==> src/rtl/mem_access_unit.sv <==
// rtl/mem_access_unit.sv - MEM-stage data memory access unit with size/alignment checks and timeout
module mem_access_unit #(
    parameter int unsigned TIMEOUT = 255
) (
    input  logic        clk,
    input  logic        rst,
    input  logic        valid,
    input  logic [31:0] inALUOutput,
    input  logic [31:0] inStoreData,
    input  logic [4:0]  inRd,
    input  logic        inRegWrite,
    input  logic        inMemtoReg,
    input  logic        inMemRead,
    input  logic        inMemWrite,
    input  logic [2:0]  inFunct3,
    output logic        dmemReq,
    output logic        dmemWe,
    output logic [31:0] dmemAddr,
    output logic [31:0] dmemWData,
    output logic [3:0]  dmemBe,
    input  logic [31:0] dmemRData,
    input  logic        dmemAck,
    output logic [31:0] writeALUOutput,
    output logic [31:0] writeDataOutput,
    output logic [4:0]  writeRd,
    output logic        writeRegWrite,
    output logic        writeMemtoReg,
    output logic        memwbEn,
    output logic        stall,
    output logic        memFault
);

    typedef enum logic [1:0] {
        S_IDLE = 2'd0,
        S_REQ  = 2'd1,
        S_DONE = 2'd2
    } state_t;

    localparam int CW = ($clog2(TIMEOUT + 1) > 8) ? $clog2(TIMEOUT + 1) : 8;
    localparam logic [CW-1:0] CNT_LAST = CW'(TIMEOUT - 1);

    state_t        state_q, state_d;
    logic [CW-1:0] cnt_q, cnt_d;
    logic [31:0]   addr_q, addr_d;
    logic [31:0]   wdata_q, wdata_d;
    logic [3:0]    be_q, be_d;
    logic [4:0]    rd_q, rd_d;
    logic          regwrite_q, regwrite_d;
    logic          memtoreg_q, memtoreg_d;
    logic          we_q, we_d;
    logic [2:0]    f3_q, f3_d;
    logic [31:0]   data_q, data_d;
    logic          abort_q, abort_d;

    logic          mem_op;
    logic          legal;
    logic [3:0]    cap_be;
    logic [31:0]   cap_wdata;
    logic [31:0]   rd_shifted;
    logic [31:0]   load_ext;

    assign mem_op = valid & (inMemRead | inMemWrite);

    // Stores only exist as SB/SH/SW; the unsigned encodings are load-only.
    always_comb begin
        legal = 1'b0;
        case (inFunct3)
            3'b000: legal = 1'b1;
            3'b100: legal = ~inMemWrite;
            3'b001: legal = ~inALUOutput[0];
            3'b101: legal = ~inALUOutput[0] & ~inMemWrite;
            3'b010: legal = (inALUOutput[1:0] == 2'b00);
            default: legal = 1'b0;
        endcase
    end

    always_comb begin
        cap_be    = 4'b1111;
        cap_wdata = inStoreData;
        case (inFunct3[1:0])
            2'b00: begin
                cap_be    = 4'b0001 << inALUOutput[1:0];
                cap_wdata = {4{inStoreData[7:0]}};
            end
            2'b01: begin
                cap_be    = 4'b0011 << inALUOutput[1:0];
                cap_wdata = {2{inStoreData[15:0]}};
            end
            default: begin
                cap_be    = 4'b1111;
                cap_wdata = inStoreData;
            end
        endcase
    end

    // Alignment is already guaranteed, so shifting the word down by the byte offset puts the lane at bit 0.
    assign rd_shifted = dmemRData >> {addr_q[1:0], 3'b000};

    always_comb begin
        load_ext = rd_shifted;
        case (f3_q)
            3'b000:  load_ext = {{24{rd_shifted[7]}}, rd_shifted[7:0]};
            3'b100:  load_ext = {24'b0, rd_shifted[7:0]};
            3'b001:  load_ext = {{16{rd_shifted[15]}}, rd_shifted[15:0]};
            3'b101:  load_ext = {16'b0, rd_shifted[15:0]};
            default: load_ext = rd_shifted;
        endcase
    end

    assign dmemAddr  = {addr_q[31:2], 2'b00};
    assign dmemWData = wdata_q;

    always_comb begin
        state_d    = state_q;
        cnt_d      = cnt_q;
        addr_d     = addr_q;
        wdata_d    = wdata_q;
        be_d       = be_q;
        rd_d       = rd_q;
        regwrite_d = regwrite_q;
        memtoreg_d = memtoreg_q;
        we_d       = we_q;
        f3_d       = f3_q;
        data_d     = data_q;
        abort_d    = abort_q;

        dmemReq         = 1'b0;
        dmemWe          = 1'b0;
        dmemBe          = 4'b0000;
        stall           = 1'b0;
        memwbEn         = 1'b1;
        memFault        = 1'b0;
        writeALUOutput  = inALUOutput;
        writeDataOutput = 32'b0;
        writeRd         = inRd;
        writeRegWrite   = inRegWrite;
        writeMemtoReg   = inMemtoReg;

        case (state_q)
            S_IDLE: begin
                if (mem_op) begin
                    if (legal) begin
                        addr_d     = inALUOutput;
                        wdata_d    = cap_wdata;
                        be_d       = cap_be;
                        rd_d       = inRd;
                        regwrite_d = inRegWrite;
                        memtoreg_d = inMemtoReg;
                        we_d       = inMemWrite;
                        f3_d       = inFunct3;
                        data_d     = 32'b0;
                        abort_d    = 1'b0;
                        cnt_d      = '0;
                        stall      = 1'b1;
                        memwbEn    = 1'b0;
                        state_d    = S_REQ;
                    end else begin
                        memFault      = 1'b1;
                        writeRegWrite = 1'b0;
                    end
                end
            end
            S_REQ: begin
                dmemReq        = 1'b1;
                dmemWe         = we_q;
                dmemBe         = be_q;
                stall          = 1'b1;
                memwbEn        = 1'b0;
                writeALUOutput = addr_q;
                writeRd        = rd_q;
                writeRegWrite  = regwrite_q;
                writeMemtoReg  = memtoreg_q;
                // An ack arriving on the last allowed cycle still completes normally.
                if (dmemAck) begin
                    data_d  = we_q ? 32'b0 : load_ext;
                    state_d = S_DONE;
                end else if (cnt_q == CNT_LAST) begin
                    memFault = 1'b1;
                    abort_d  = 1'b1;
                    state_d  = S_DONE;
                end else begin
                    cnt_d = cnt_q + 1'b1;
                end
            end
            S_DONE: begin
                writeALUOutput  = addr_q;
                writeDataOutput = data_q;
                writeRd         = rd_q;
                writeRegWrite   = regwrite_q & ~abort_q;
                writeMemtoReg   = memtoreg_q;
                state_d         = S_IDLE;
            end
            default: begin
                state_d = S_IDLE;
            end
        endcase
    end

    always_ff @(posedge clk or posedge rst) begin
        if (rst) begin
            state_q    <= S_IDLE;
            cnt_q      <= '0;
            addr_q     <= 32'b0;
            wdata_q    <= 32'b0;
            be_q       <= 4'b0;
            rd_q       <= 5'b0;
            regwrite_q <= 1'b0;
            memtoreg_q <= 1'b0;
            we_q       <= 1'b0;
            f3_q       <= 3'b0;
            data_q     <= 32'b0;
            abort_q    <= 1'b0;
        end else begin
            state_q    <= state_d;
            cnt_q      <= cnt_d;
            addr_q     <= addr_d;
            wdata_q    <= wdata_d;
            be_q       <= be_d;
            rd_q       <= rd_d;
            regwrite_q <= regwrite_d;
            memtoreg_q <= memtoreg_d;
            we_q       <= we_d;
            f3_q       <= f3_d;
            data_q     <= data_d;
            abort_q    <= abort_d;
        end
    end

endmodule

==> config.mk <==
export PLATFORM = asap7
export DESIGN_NAME = mem_access_unit
export DESIGN_NICKNAME = d
export VERILOG_FILES = /design/src/rtl/mem_access_unit.sv
export SDC_FILE = /design/constraint.sdc
export NUM_CORES = 1
export LEC_CHECK = 0
export CAP_MARGIN = 20
export CORE_ASPECT_RATIO = 0.5
export CORE_MARGIN = 1
export CORE_UTILIZATION = 45
export CORNER = BC
export CTS_BUF_LIST = BUFx16f_ASAP7_75t_R
export DETAILED_ROUTE_END_ITERATION = 8
export DONT_BUFFER_PORTS = 1
export PLACE_DENSITY_LB_ADDON = 0.1
export REMOVE_ABC_BUFFERS = 1
export SETUP_SLACK_MARGIN = 30.0
export SLEW_MARGIN = 20
export SYNTH_ARGS = -nofsm -noshare
export SYNTH_HDL_FRONTEND = slang
export SYNTH_SLANG_ARGS = --single-unit
export TNS_END_PERCENT = 100
==> constraint.sdc <==
# times in ps, capacitances in fF
create_clock -name clk -period 280 [get_ports clk]
set_clock_uncertainty 5 [all_clocks]
set_input_delay 56 -clock clk [delete_from_list [all_inputs] [get_ports clk]]
set_output_delay 56 -clock clk [all_outputs]
set_load 0.5 [all_outputs]
==> results of run 1 <==
==> cells in the final DEF, fill, tap and decap left out, types with 4 or more instances in the layout <==
cell / Yosys / routed
NAND2x1: 47 / 40
AND4x1: 8 / 8
AND2x2: 27 / 27
NAND2x2: 2 / 9
TIEHIx1: 1 / 122
OAI21x1: 4 / 4
AO21x1: 126 / 126
INVx2: 4 / 14
AO21x2: 5 / 5
OA211x2: 29 / 29
AOI21x1: 25 / 25
NOR2x1: 17 / 16
AO22x1: 23 / 23
BUFx6f: 4 / 5
OA21x2: 113 / 113
OR2x2: 19 / 19
AND3x1: 43 / 41
DFFASRHQNx1: 122 / 122
BUFx16f: 0 / 17
OAI22x1: 8 / 8
BUFx3: 11 / 27
INVx1: 112 / 113
OR3x1: 21 / 21
AOI211x1: 8 / 8
INVx3: 0 / 4
==> state kept, by name (all words and copies together), names as in the netlist <==
register / count
addr_q: 32
cnt_q: 8
abort_q: 1
f3_q: 3
we_q: 1
be_q: 4
memtoreg_q: 1
state_q: 2
regwrite_q: 1
dmemWData: 32
rd_q: 5
data_q: 32
==> timing repair <==
action                                  in CTS  in global routing
endpoints found under the setup margin      43                 54
setup buffers                               12                  4
pin swaps                                    6                  2
gates cloned                                 3                  1
resized for setup                           19                  5
==> synth_stat cells (11+ instances only) <==
master / number / area, um^2
BUFx2: 87 / 6.34
OA211x2: 29 / 3.38
BUFx3: 11 / 0.962
AND3x1: 43 / 3.76
INVx1: 112 / 4.90
OR3x1: 21 / 1.84
NAND2x1: 47 / 4.11
AO21x1: 126 / 11.0
AND2x2: 27 / 2.36
AO22x1: 23 / 3.02
OA21x2: 113 / 11.5
AOI21x1: 25 / 2.92
OR2x2: 19 / 1.66
DFFASRHQNx1: 122 / 46.2
NOR2x1: 17 / 1.49
==> power by group through the flow <==
stage	registers, uW	clock network (uW)	logic, uW
detailed placement	944	0	942
CTS	938	899	975
finish	938	888	974
floorplan	962	0	792
global route	947	925	1030
global placement	943	0	937
==> through the flow <==
stage	setup slack [ps]	power (uW)	utilization [%]
after global placement	41.7	1880	46.3
final	17.2	2800	50.0
after CTS	17.8	2810	49.8
after floorplan	-164	1750	-
after detailed placement	38.2	1890	46.3
after global routing	8.66	2900	50.0
==> final timing paths <==
kind | from | endpoint | slack, ps | cells after the start
setup / recovery | state_q[0] | writeALUOutput[22] | 17 | 5
hold / removal | rst | dmemWData[10] | 5 | 1
setup reg to reg | cnt_q[4] | cnt_q[4] | 36 | 7
hold reg to reg | dmemWData[21] | dmemWData[21] | 35 | 1
max in group asynchronous | rst | rd_q[4] | 174 | 2
min in group clk | inRd[1] | rd_q[1] | 6 | 1
==> cell families after synthesis <==
kind of cell	share of synthesized area, %
flip-flops	41.0
AO/OA/AOI/OAI	32.1
other	0.0775
AND/OR/NAND/NOR	15.1
buffers and inverters	11.8
==> cell type report <==
cell class	instances	area, um^2	area share, %
clock buffer	17	5.45	4.40
clock inverter	15	0.875	0.706
inverter	116	5.18	4.18
multi-input combinational	536	53.8	43.4
sequential	122	46.2	37.3
tap	82	2.39	1.93
tie	124	5.42	4.38
timing repair buffer	40	4.46	3.60
==> layer usage <==
metal  up-vias  track usage [%]
M7           -                0
M6           0           0.0958
M5           2             5.14
M4         222             5.57
M3         613             19.8
M2        4536             22.2
M1        2971                -
==> critical path, delay by kind of cell, from the launching register on <==
family | cells | cell delay (ps)
and+or+nand+nor | 1 | 17
DFF | 1 | 50
AOI/OAI and AO/OA | 2 | 34
buffers and inverters | 2 | 40
==> results.md, run 1 <==
* Status: completed
* Max Root-Sink Buffers at 2
* CTS tree: built
* Max cap viols at 0
* Die Ht at between 10 and 15 um
* Number of port buffers at 0
* Non-filler cells, final at around 1100
* Sw Ratio at 32.7%
* Worst Tran Pin Value at 113 ps
* PD cells at between 20000 and 25000 nW/um^2
* Post-synth cell types at 35
* DP Cell Count at 1000
* Post-synthesis sequential area ratio at roughly two fifths
* Synthesized area per cell at ~0.13 um^2
* Die footprint at about 320 um^2
* Grt total ovfl at 0
* Final setup viols at 0
* CP max stage delay at between 40 and 50 ps
* Row count at 41
* Detailed Route WL at approximately 2.8 mm
* H-tree depth at 4
* Largest net degree at the start of global routing at between 40 and 50
* Vias per cell at slightly below 8
* Worst skew pair latency at approximately 47 ps
* Critical Path End Type: primary output
* DR vias at approximately 8300
* Fin. max-slew vios at 0
* Placed inst area at ~110 um^2
* Starting DRT DRC Count at about 130
* Post-route ant nets at 0
* Clock share of power at 31.7%
* CTS buffer count at 17
* Worst hold path class: input port to async pin
* IO Count at 256
* Final #Nets at roughly 1100
* Global placement routability congestion at about 0.56
* M2 WL at 970 um
* M4 wire length at between 300 and 400 um
* Final hold slack at ~5.4 ps
* Seq pwr share at 33.5%
* Required @ worst endpoint at roughly 220 ps
* P&R area growth vs syn at 9.66%
* Worst-path clk slew at ~8.4 ps
* Clk root buf: BUFx16f
* Tcrit/Tclk final at a little over nine tenths
* Endpoints failing hold at 0
* DR WL/cell at roughly 2.7 um
* Synth Instances at 879
* Setup TNS at 0 ps
* Clock sinks at about 120
* Pre-Repair DR Iteration Count at 4
* Slowest cell on the critical path: DFFASRHQNx1
* Post-synth ARST share at 100%
* Min Tclk post-route at ~260 ps
* # fillers at 1300
* Design Area, Final at approximately 120 um^2
* Placed wire-length estimate at between 2 and 2.5 mm
* Gr usage total at between 10% and 20%
* Core Region at 247 um^2
* Wire length on M3 at ~1.3 mm
* # hold bufs at CTS at 0
* Synth Cell Area at between 100 and 150 um^2
* Initial Utilization at 45.6%
* Yosys reg bits at between 100 and 150
* Crit path arrival time at between 200 and 250 ps
* First-pass GRT wire length at approximately 4.3 mm
* Leak pwr at about 0.066 uW
* Fmax at 3.81 GHz
* Slew HR at between 60% and 70%
* Predominant post-synthesis flop cell: DFFASRHQNx1
* CP Class: flip-flop to primary output
* Proportion of layout cells with a drive suffix above 1 at between 20 and 30%
* Worst-path fanout max at 38
* Crit start category: flip-flop
* Die Wd at roughly 24 um
* Combinational Power Share at between 30% and 40%
* Synth Warn # at 1
* Critical path cell sequence: INVx2, NAND2x2, BUFx10, AO21x1, OA21x2
* Max layer used: M6
* Internal at 1880 uW
* RSZ-0062 raised after global routing: yes
* Vias in the first global route at about 7700
* Peak supply drop at 6790 uV
* Final routed DRC violation total at 0
* Sw power at approximately 900 uW
* Antenna Cells at 0
(Power assumes the default switching activity.)
==> run 2, diff against run 1 <==
--- a/config.mk
+++ b/config.mk
@@ -5,6 +5,7 @@
 export SDC_FILE = /design/constraint.sdc
 export NUM_CORES = 1
 export LEC_CHECK = 0
+export ABC_AREA = 1
 export CAP_MARGIN = 20
 export CORE_ASPECT_RATIO = 0.5
 export CORE_MARGIN = 1
==> constraint.sdc (replaced) <==
# times in ps, capacitances in fF
create_clock -name clk -period 270 [get_ports clk]
set_clock_uncertainty 5 [all_clocks]
set_input_delay 54 -clock clk [delete_from_list [all_inputs] [get_ports clk]]
set_output_delay 54 -clock clk [all_outputs]
set_load 0.5 [all_outputs]
==> results.md, run 2 <==
* Status: completed
* Final setup viols at 0 (unchanged)
* Max Root-Sink Buffers at 2 (unchanged)
* Die Wd at 24.9 um (+1.9%)
* Min Tclk post-route at 249 ps
* Fmax at 4.01 GHz
* CP max stage delay at 47 ps (-3 ps)
* Post-synth cell types at 32 (-8.6%)
* Top cells by area, synth: DFFASRHQNx1 39%, NAND2x1 8.6%, OAI21x1 8.5%, AO21x1 7.7%, AND3x1 6.8%
* Critical path cell sequence: BUFx3, NAND2x2, NOR2x2, BUFx3, AND3x1, AO21x1
* Final hold slack at 3.84 ps (-1.60 ps)
* Post-synth top area share at 39.3% (-1.7 points)
* Yosys reg bits at 122 (unchanged)
* Critical Path End Type: flip-flop
* IO Count at 256 (unchanged)
* Clk root buf: BUFx16f
* Leak pwr at 0.0656 uW (+0.13%)
* Die Ht at 13.4 um (+1.8%)
* Peak supply drop at 8230 uV (+21%)
* Slowest cell on the critical path: DFFASRHQNx1
* Clock sinks at 122 (unchanged)
* Row count at 42 (+2.4%)
* Gr usage total at 10.2% (-0.40 points)
* Top cells by count, synth: 129 x INVx1, 122 x DFFASRHQNx1, 116 x NAND2x1
* CP Class: flip-flop to flip-flop
* Most frequent cell after synthesis: INVx1
* Predominant post-synthesis flop cell: DFFASRHQNx1
* Core Region at 259 um^2 (+4.7%)
* Post-route ant nets at 0 (unchanged)
* Startpoint of the worst hold path: inRd[2]
* Vias in the first global route at 7801 (+0.85%)
* Worst hold path class: input port to flip-flop
* Cell accounting for the most synthesized area: DFFASRHQNx1
* Seq pwr share at 31.1% (-2.4 points)
* RSZ-0062 raised after global routing: yes
* Post-synthesis sequential area ratio at 39.3% (-1.7 points)
* Proportion of layout cells with a drive suffix above 1 at 18.2% (-11 points)
* Max cap viols at 0 (unchanged)
* Tcrit/Tclk final at 92.3%
* Synth Instances at 947 (+7.7%)
* Worst skew pair latency at 48 ps (about the same)
* Worst-path fanout max at 53 (+39%)
* Synthesized area per cell at 0.124 um^2 (-3.2%)
* Worst Tran Pin Value at 195 ps (+82.2 ps)
* Crit path launch: state_q[0]
* Worst-path clk slew at 9 ps (about the same)
* Sw Ratio at 39.3% (+6.6 points)
* Vias per cell at 7.60 (-4.2%)
* Pre-Repair DR Iteration Count at 4 (unchanged)
* Required @ worst endpoint at 306 ps (+87 ps)
* Commonest non-fill, non-tap cell in the layout: INVx1
* Grt total ovfl at 0 (unchanged)
* Final routed DRC violation total at 0 (unchanged)
* Detailed Route WL at 2.88 mm (+2.3%)
* Antenna Cells at 0 (unchanged)
* Fin. max-slew vios at 0 (unchanged)
* Number of port buffers at 0 (unchanged)
* Initial Utilization at 45.4% (-0.19 points)
* DR WL/cell at 2.54 um (-5.1%)
* H-tree depth at 4 (unchanged)
* RR Startpoint: state_q[0]
* First-pass GRT wire length at 4.22 mm (-1.6%)
* Most frequent cells in the layout: 130 x INVx1, 122 x DFFASRHQNx1, 122 x TIEHIx1
* Global placement routability congestion at 0.568 (+0.51%)
* Most common cell on crit path: BUFx3
* Final #Nets at 1150 (+7.6%)
* Combinational Power Share at 46.1% (+11 points)
* CTS buffer count at 17 (unchanged)
* Starting DRT DRC Count at 155 (+24%)
* Overall Power at 4060 uW (+45%)
* Crit path arrival time at 285 ps (+83 ps)
* DR vias at 8615 (+3.2%)
* Crit start category: flip-flop
* PD cells at 31300 nW/um^2 (+38%)
* Sw power at 1600 uW (+74%)
* Die footprint at 334 um^2 (+3.7%)
* Post-synth ARST share at 100% (unchanged)
* Slew HR at 39.0% (-26 points)
* P&R area growth vs syn at 10.1%
* Placed wire-length estimate at 2.01 mm (+0.45%)
* Synth Cell Area at 118 um^2 (+4.2%)
* Synth Warn # at 1 (unchanged)
* CTS tree: built
* Clock share of power at 22.8% (-8.9 points)
* Largest net degree at the start of global routing at 54 (+15%)
* Internal at 2460 uW (+31%)
* Endpoints failing hold at 0 (unchanged)
[run 2: timing repair]
action | 4_1_cts | 5_1_grt
setup buffers | 8 | 6
cloned | 2 | 3
pin swaps | 2 | 2
gates resized for setup | 14 | 22
endpoints found under the hold margin | 1 | 0
hold buffers | 1 | 0
endpoints found under the setup margin | 91 | 80
[run 2: cells by family (layout without fill, tap and decap cells)]
| group | Yosys count | in the layout | synth area share (%) |
|---|---|---|---|
| AO/OA/AOI/OAI | 282 | 282 | 24.8 |
| other | 2 | 124 | 0.0743 |
| XOR/XNOR | 3 | 3 | 0.409 |
| AND/OR/NAND/NOR | 306 | 306 | 23.3 |
| buffers and inverters | 232 | 213 | 12.1 |
| flip-flops | 122 | 122 | 39.3 |
[run 2: power groups by stage]
| stage | Sequential [uW] | Combinational [uW] | Clock, uW |
|---|---|---|---|
| global placement | 1270 | 1700 | 0 |
| finish | 1260 | 1870 | 927 |
| global route | 1280 | 1960 | 965 |
| floorplan | 1300 | 1460 | 0 |
| CTS | 1250 | 1780 | 937 |
| detailed placement | 1270 | 1700 | 0 |
[run 2: routing by layer]
metal | vias up | track usage, % | routed length [um]
M2 | 4700 | 21.7 | 1020
M3 | 639 | 18.3 | 1250
M1 | 3067 | - | -
M7 | - | 0 | 0
M4 | 209 | 5.08 | 339
M6 | 0 | 0 | 0
M5 | 0 | 5.84 | 262
[run 2: final timing paths]
path | endpoint | slack, ps | depth (start not counted)
max | addr_q[19] | 21 | 6
min | rd_q[2] | 4 | 1
max reg2reg | addr_q[19] | 21 | 6
min reg2reg | data_q[10] | 33 | 1
max in group asynchronous | dmemWData[0] | 176 | 2
min in group asynchronous | data_q[29] | 5 | 1
[run 2: critical path: cells and delay by family (launching register included)]
| kind | cells | cell delay (ps) |
|---|---|---|
| buffers and inverters | 2 | 51 |
| DFF | 1 | 47 |
| and+or+nand+nor | 3 | 67 |
| AOI/OAI and AO/OA | 1 | 17 |
[run 2: layout make-up]
cell class	count	area, um^2
multi-input combinational	591	57.6
clock inverter	14	0.846
tie	124	5.42
tap	84	2.45
sequential	122	46.2
fill	1446	129
timing repair buffer	43	5.26
inverter	139	6.39
clock buffer	17	5.45
[run 2: through the flow]
stage                     setup slack [ps]  cells  instance area, um^2  TNS (ps)  util [%]
final                                 20.9   1134                  130         0      50.1
after floorplan                       -192    976                  115    -21302         -
after global routing                  13.0   1134                  130         0      50.1
after global placement                26.7   1083                  120         0      46.3
after detailed placement              23.6   1083                  120         0      46.3
after CTS                             21.9   1125                  128         0      49.3
==> run 3, diff against run 2 <==
--- a/config.mk
+++ b/config.mk
@@ -5,7 +5,6 @@
 export SDC_FILE = /design/constraint.sdc
 export NUM_CORES = 1
 export LEC_CHECK = 0
-export ABC_AREA = 1
 export CAP_MARGIN = 20
 export CORE_ASPECT_RATIO = 0.5
 export CORE_MARGIN = 1
@@ -15,7 +14,6 @@
 export DETAILED_ROUTE_END_ITERATION = 8
 export DONT_BUFFER_PORTS = 1
 export PLACE_DENSITY_LB_ADDON = 0.1
-export REMOVE_ABC_BUFFERS = 1
 export SETUP_SLACK_MARGIN = 30.0
 export SLEW_MARGIN = 20
 export SYNTH_ARGS = -nofsm -noshare
==> results.md, run 3 (synthesis gave the netlist of run 1 again) <==
* Worst Tran Pin Value at 145 ps (-49.8 ps)
* Setup TNS at 0 ps (unchanged)
* Most frequent cells in the layout: 126 x AO21x1, 122 x DFFASRHQNx1, 122 x TIEHIx1
* Clk root buf: BUFx16f
* Worst hold path class: input port to flip-flop
* Peak supply drop at 8560 uV (+4.1%)
* CP Buf/Inv Count at 2 (unchanged)
* Max Root-Sink Buffers at 2 (unchanged)
* Fin. max-slew vios at 0 (unchanged)
* Die Wd at 24.4 um (-1.9%)
* Starting DRT DRC Count at 245 (+58%)
* Initial Utilization at 45.6% (+0.19 points)
* Largest delay contributor family on the critical path: flip-flops
* RR Startpoint: state_q[0]
* Clock share of power at 31.8% (+9.0 points)
* CP Class: flip-flop to primary output
* Proportion of layout cells with a drive suffix above 1 at 32.7% (+15 points)
* Pre-Repair DR Iteration Count at 4 (unchanged)
* P&R area growth vs syn at 13.9%
* Antenna Cells at 0 (unchanged)
* Sw power at 989 uW (-38%)
* Commonest non-fill, non-tap cell in the layout: AO21x1
* Die Ht at 13.2 um (-1.7%)
* First-pass GRT wire length at 4.44 mm (+5.4%)
* Clock sinks at 122 (unchanged)
* Min Tclk post-route at 263 ps (+14.0 ps)
* Crit path arrival time at 204 ps (-81 ps)
* Grt total ovfl at 0 (unchanged)
* Combinational Power Share at 35.7% (-10 points)
* Startpoint of the worst hold path: inALUOutput[30]
* Gr usage total at 11.0% (+0.81 points)
* Sequential cell area at 46.2 um^2 (unchanged)
* Largest net degree at the start of global routing at 51 (-5.6%)
* # fillers at 1367 (-5.5%)
* Global placement routability congestion at 0.569 (+0.25%)
* RSZ-0062 raised after global routing: yes
* Placed wire-length estimate at 2.10 mm (+4.4%)
* Worst skew pair latency at 49 ps (+2 ps)
* Crit start category: flip-flop
* Detailed Route WL at 3.02 mm (+4.8%)
* DR vias at 8687 (+0.84%)
* Required @ worst endpoint at 211 ps (-95 ps)
* IO Count at 256 (unchanged)
* H-tree depth at 4 (unchanged)
* Row count at 41 (-2.4%)
* Critical Path End Type: primary output
* CTS tree: built
* Worst-path clk slew at 9 ps (about the same)
* CTS buffer count at 17 (unchanged)
* Seq pwr share at 32.5% (+1.4 points)
* Fin util at 52.0% (+1.9 points)
* Tcrit/Tclk final at 97.4% (+5.2 points)
* CP max stage delay at 45 ps (-2 ps)
* Number of port buffers at 0 (unchanged)
* Worst-path fanout max at 18 (-66%)
* Most common cell on crit path: NAND2x2
* Final setup viols at 0 (unchanged)
* Final #Nets at 1114 (-3.1%)
* PD cells at 23200 nW/um^2 (-26%)
* Slew HR at 54.6% (+16 points)
* Post-route ant nets at 0 (unchanged)
* Final routed DRC violation total at 0 (unchanged)
* Fmax at 3.80 GHz (-5.3%)
* Die footprint at 322 um^2 (-3.6%)
* Vias in the first global route at 7801 (unchanged)
* Sw Ratio at 33.2% (-6.2 points)
* Vias per cell at 7.92 (+4.2%)
* Crit path launch: state_q[0]
* Endpoints failing hold at 0 (unchanged)
* Status: completed
* Internal at 1990 uW (-19%)
* DR WL/cell at 2.75 um (+8.3%)
* Slowest cell on the critical path: DFFASRHQNx1
* Critical path cell sequence: BUFx3, NAND2x2, NAND2x2, BUFx12f, NAND2x2, OA21x2
* Area of the multi-input gates at 54.0 um^2 (-6.3%)
* Max cap viols at 0 (unchanged)
* Leak pwr at 0.0709 uW (+8.0%)
* Core Region at 247 um^2 (-4.5%)
## run 3: cell types whose count changed in the layout (fill, tap and decap cells not counted), moves of 21 or more
| cell | before | now |
|---|---|---|
| OA21x2 | 58 | 113 |
| NAND2x1 | 108 | 38 |
| AND3x1 | 92 | 41 |
| OR3x1 | 0 | 21 |
| BUFx2 | 1 | 30 |
| AO21x1 | 103 | 126 |
| NOR2x1 | 61 | 17 |
| AO22x1 | 1 | 23 |
| OA211x2 | 7 | 30 |
| OAI21x1 | 86 | 4 |
## run 3: per-stage QoR
stage | cell area [um^2] | hold WS, ps | worst slack [ps] | total power, uW | cells
finish | 129 | 2.79 | 6.89 | 2980 | 1097
global placement | 115 | 34.0 | 15.3 | 1960 | 1004
detailed placement | 115 | 34.3 | 11.5 | 1960 | 1004
CTS | 127 | 0.147 | 14.2 | 2970 | 1082
floorplan | 118 | 33.0 | 36.5 | 1930 | 1001
global route | 129 | 0.826 | 3.12 | 3080 | 1097
## run 3: power groups by stage
stage	clock network [uW]	registers (uW)	logic, uW
6_report	947	968	1070
5_1_grt	982	978	1120
4_1_cts	957	969	1040
3_5_place_dp	0	982	979
3_3_place_gp	0	981	976
2_1_floorplan	0	968	964
## run 3: worst reg2reg max path: cells and delay by family (launching register included)
family	cells	stage delay, ps
AOI/OAI and AO/OA	4	98
and+or+nand+nor	1	12
buffers and inverters	4	65
DFF	1	45
## run 3: layout make-up
type / instances / share of cell area, %
Sequential cell: 122 / 36.0
Multi-Input combinational cell: 537 / 42.0
Tap cell: 82 / 1.86
Timing Repair Buffer: 84 / 6.93
Tie cell: 124 / 4.22
Inverter: 116 / 4.03
Clock buffer: 17 / 4.24
Clock inverter: 15 / 0.816
## run 3: layer usage
layer	vias up	track usage [%]	share of wire, %	routed length [um]
M3	630	19.5	44	1310
M6	0	0	0	0
M1	3064	-	-	-
M5	0	5.69	7.9	239
M4	219	5.80	12	371
M2	4774	24.2	36	1090
M7	-	0	0	0
## run 3: worst paths after layout
kind	cells past startpoint	slack, ps	end
setup reg to reg	9	28	cnt_q[4]
setup / recovery	6	7	writeMemtoReg
hold / removal	1	3	addr_q[30]
hold reg to reg	1	34	dmemWData[29]
max in group asynchronous	2	166	dmemWData[19]
min in group asynchronous	1	8	dmemWData[15]
## run 3: repair_timing
| item | CTS | global route |
|---|---|---|
| endpoints found under the setup margin | 87 | 67 |
| gates cloned | 5 | 5 |
| hold endpoints to repair | 29 | 0 |
| hold buffers | 29 | 0 |
| gates resized for setup | 37 | 18 |
| setup buffers | 12 | 10 |
| pin swaps | 7 | 10 |
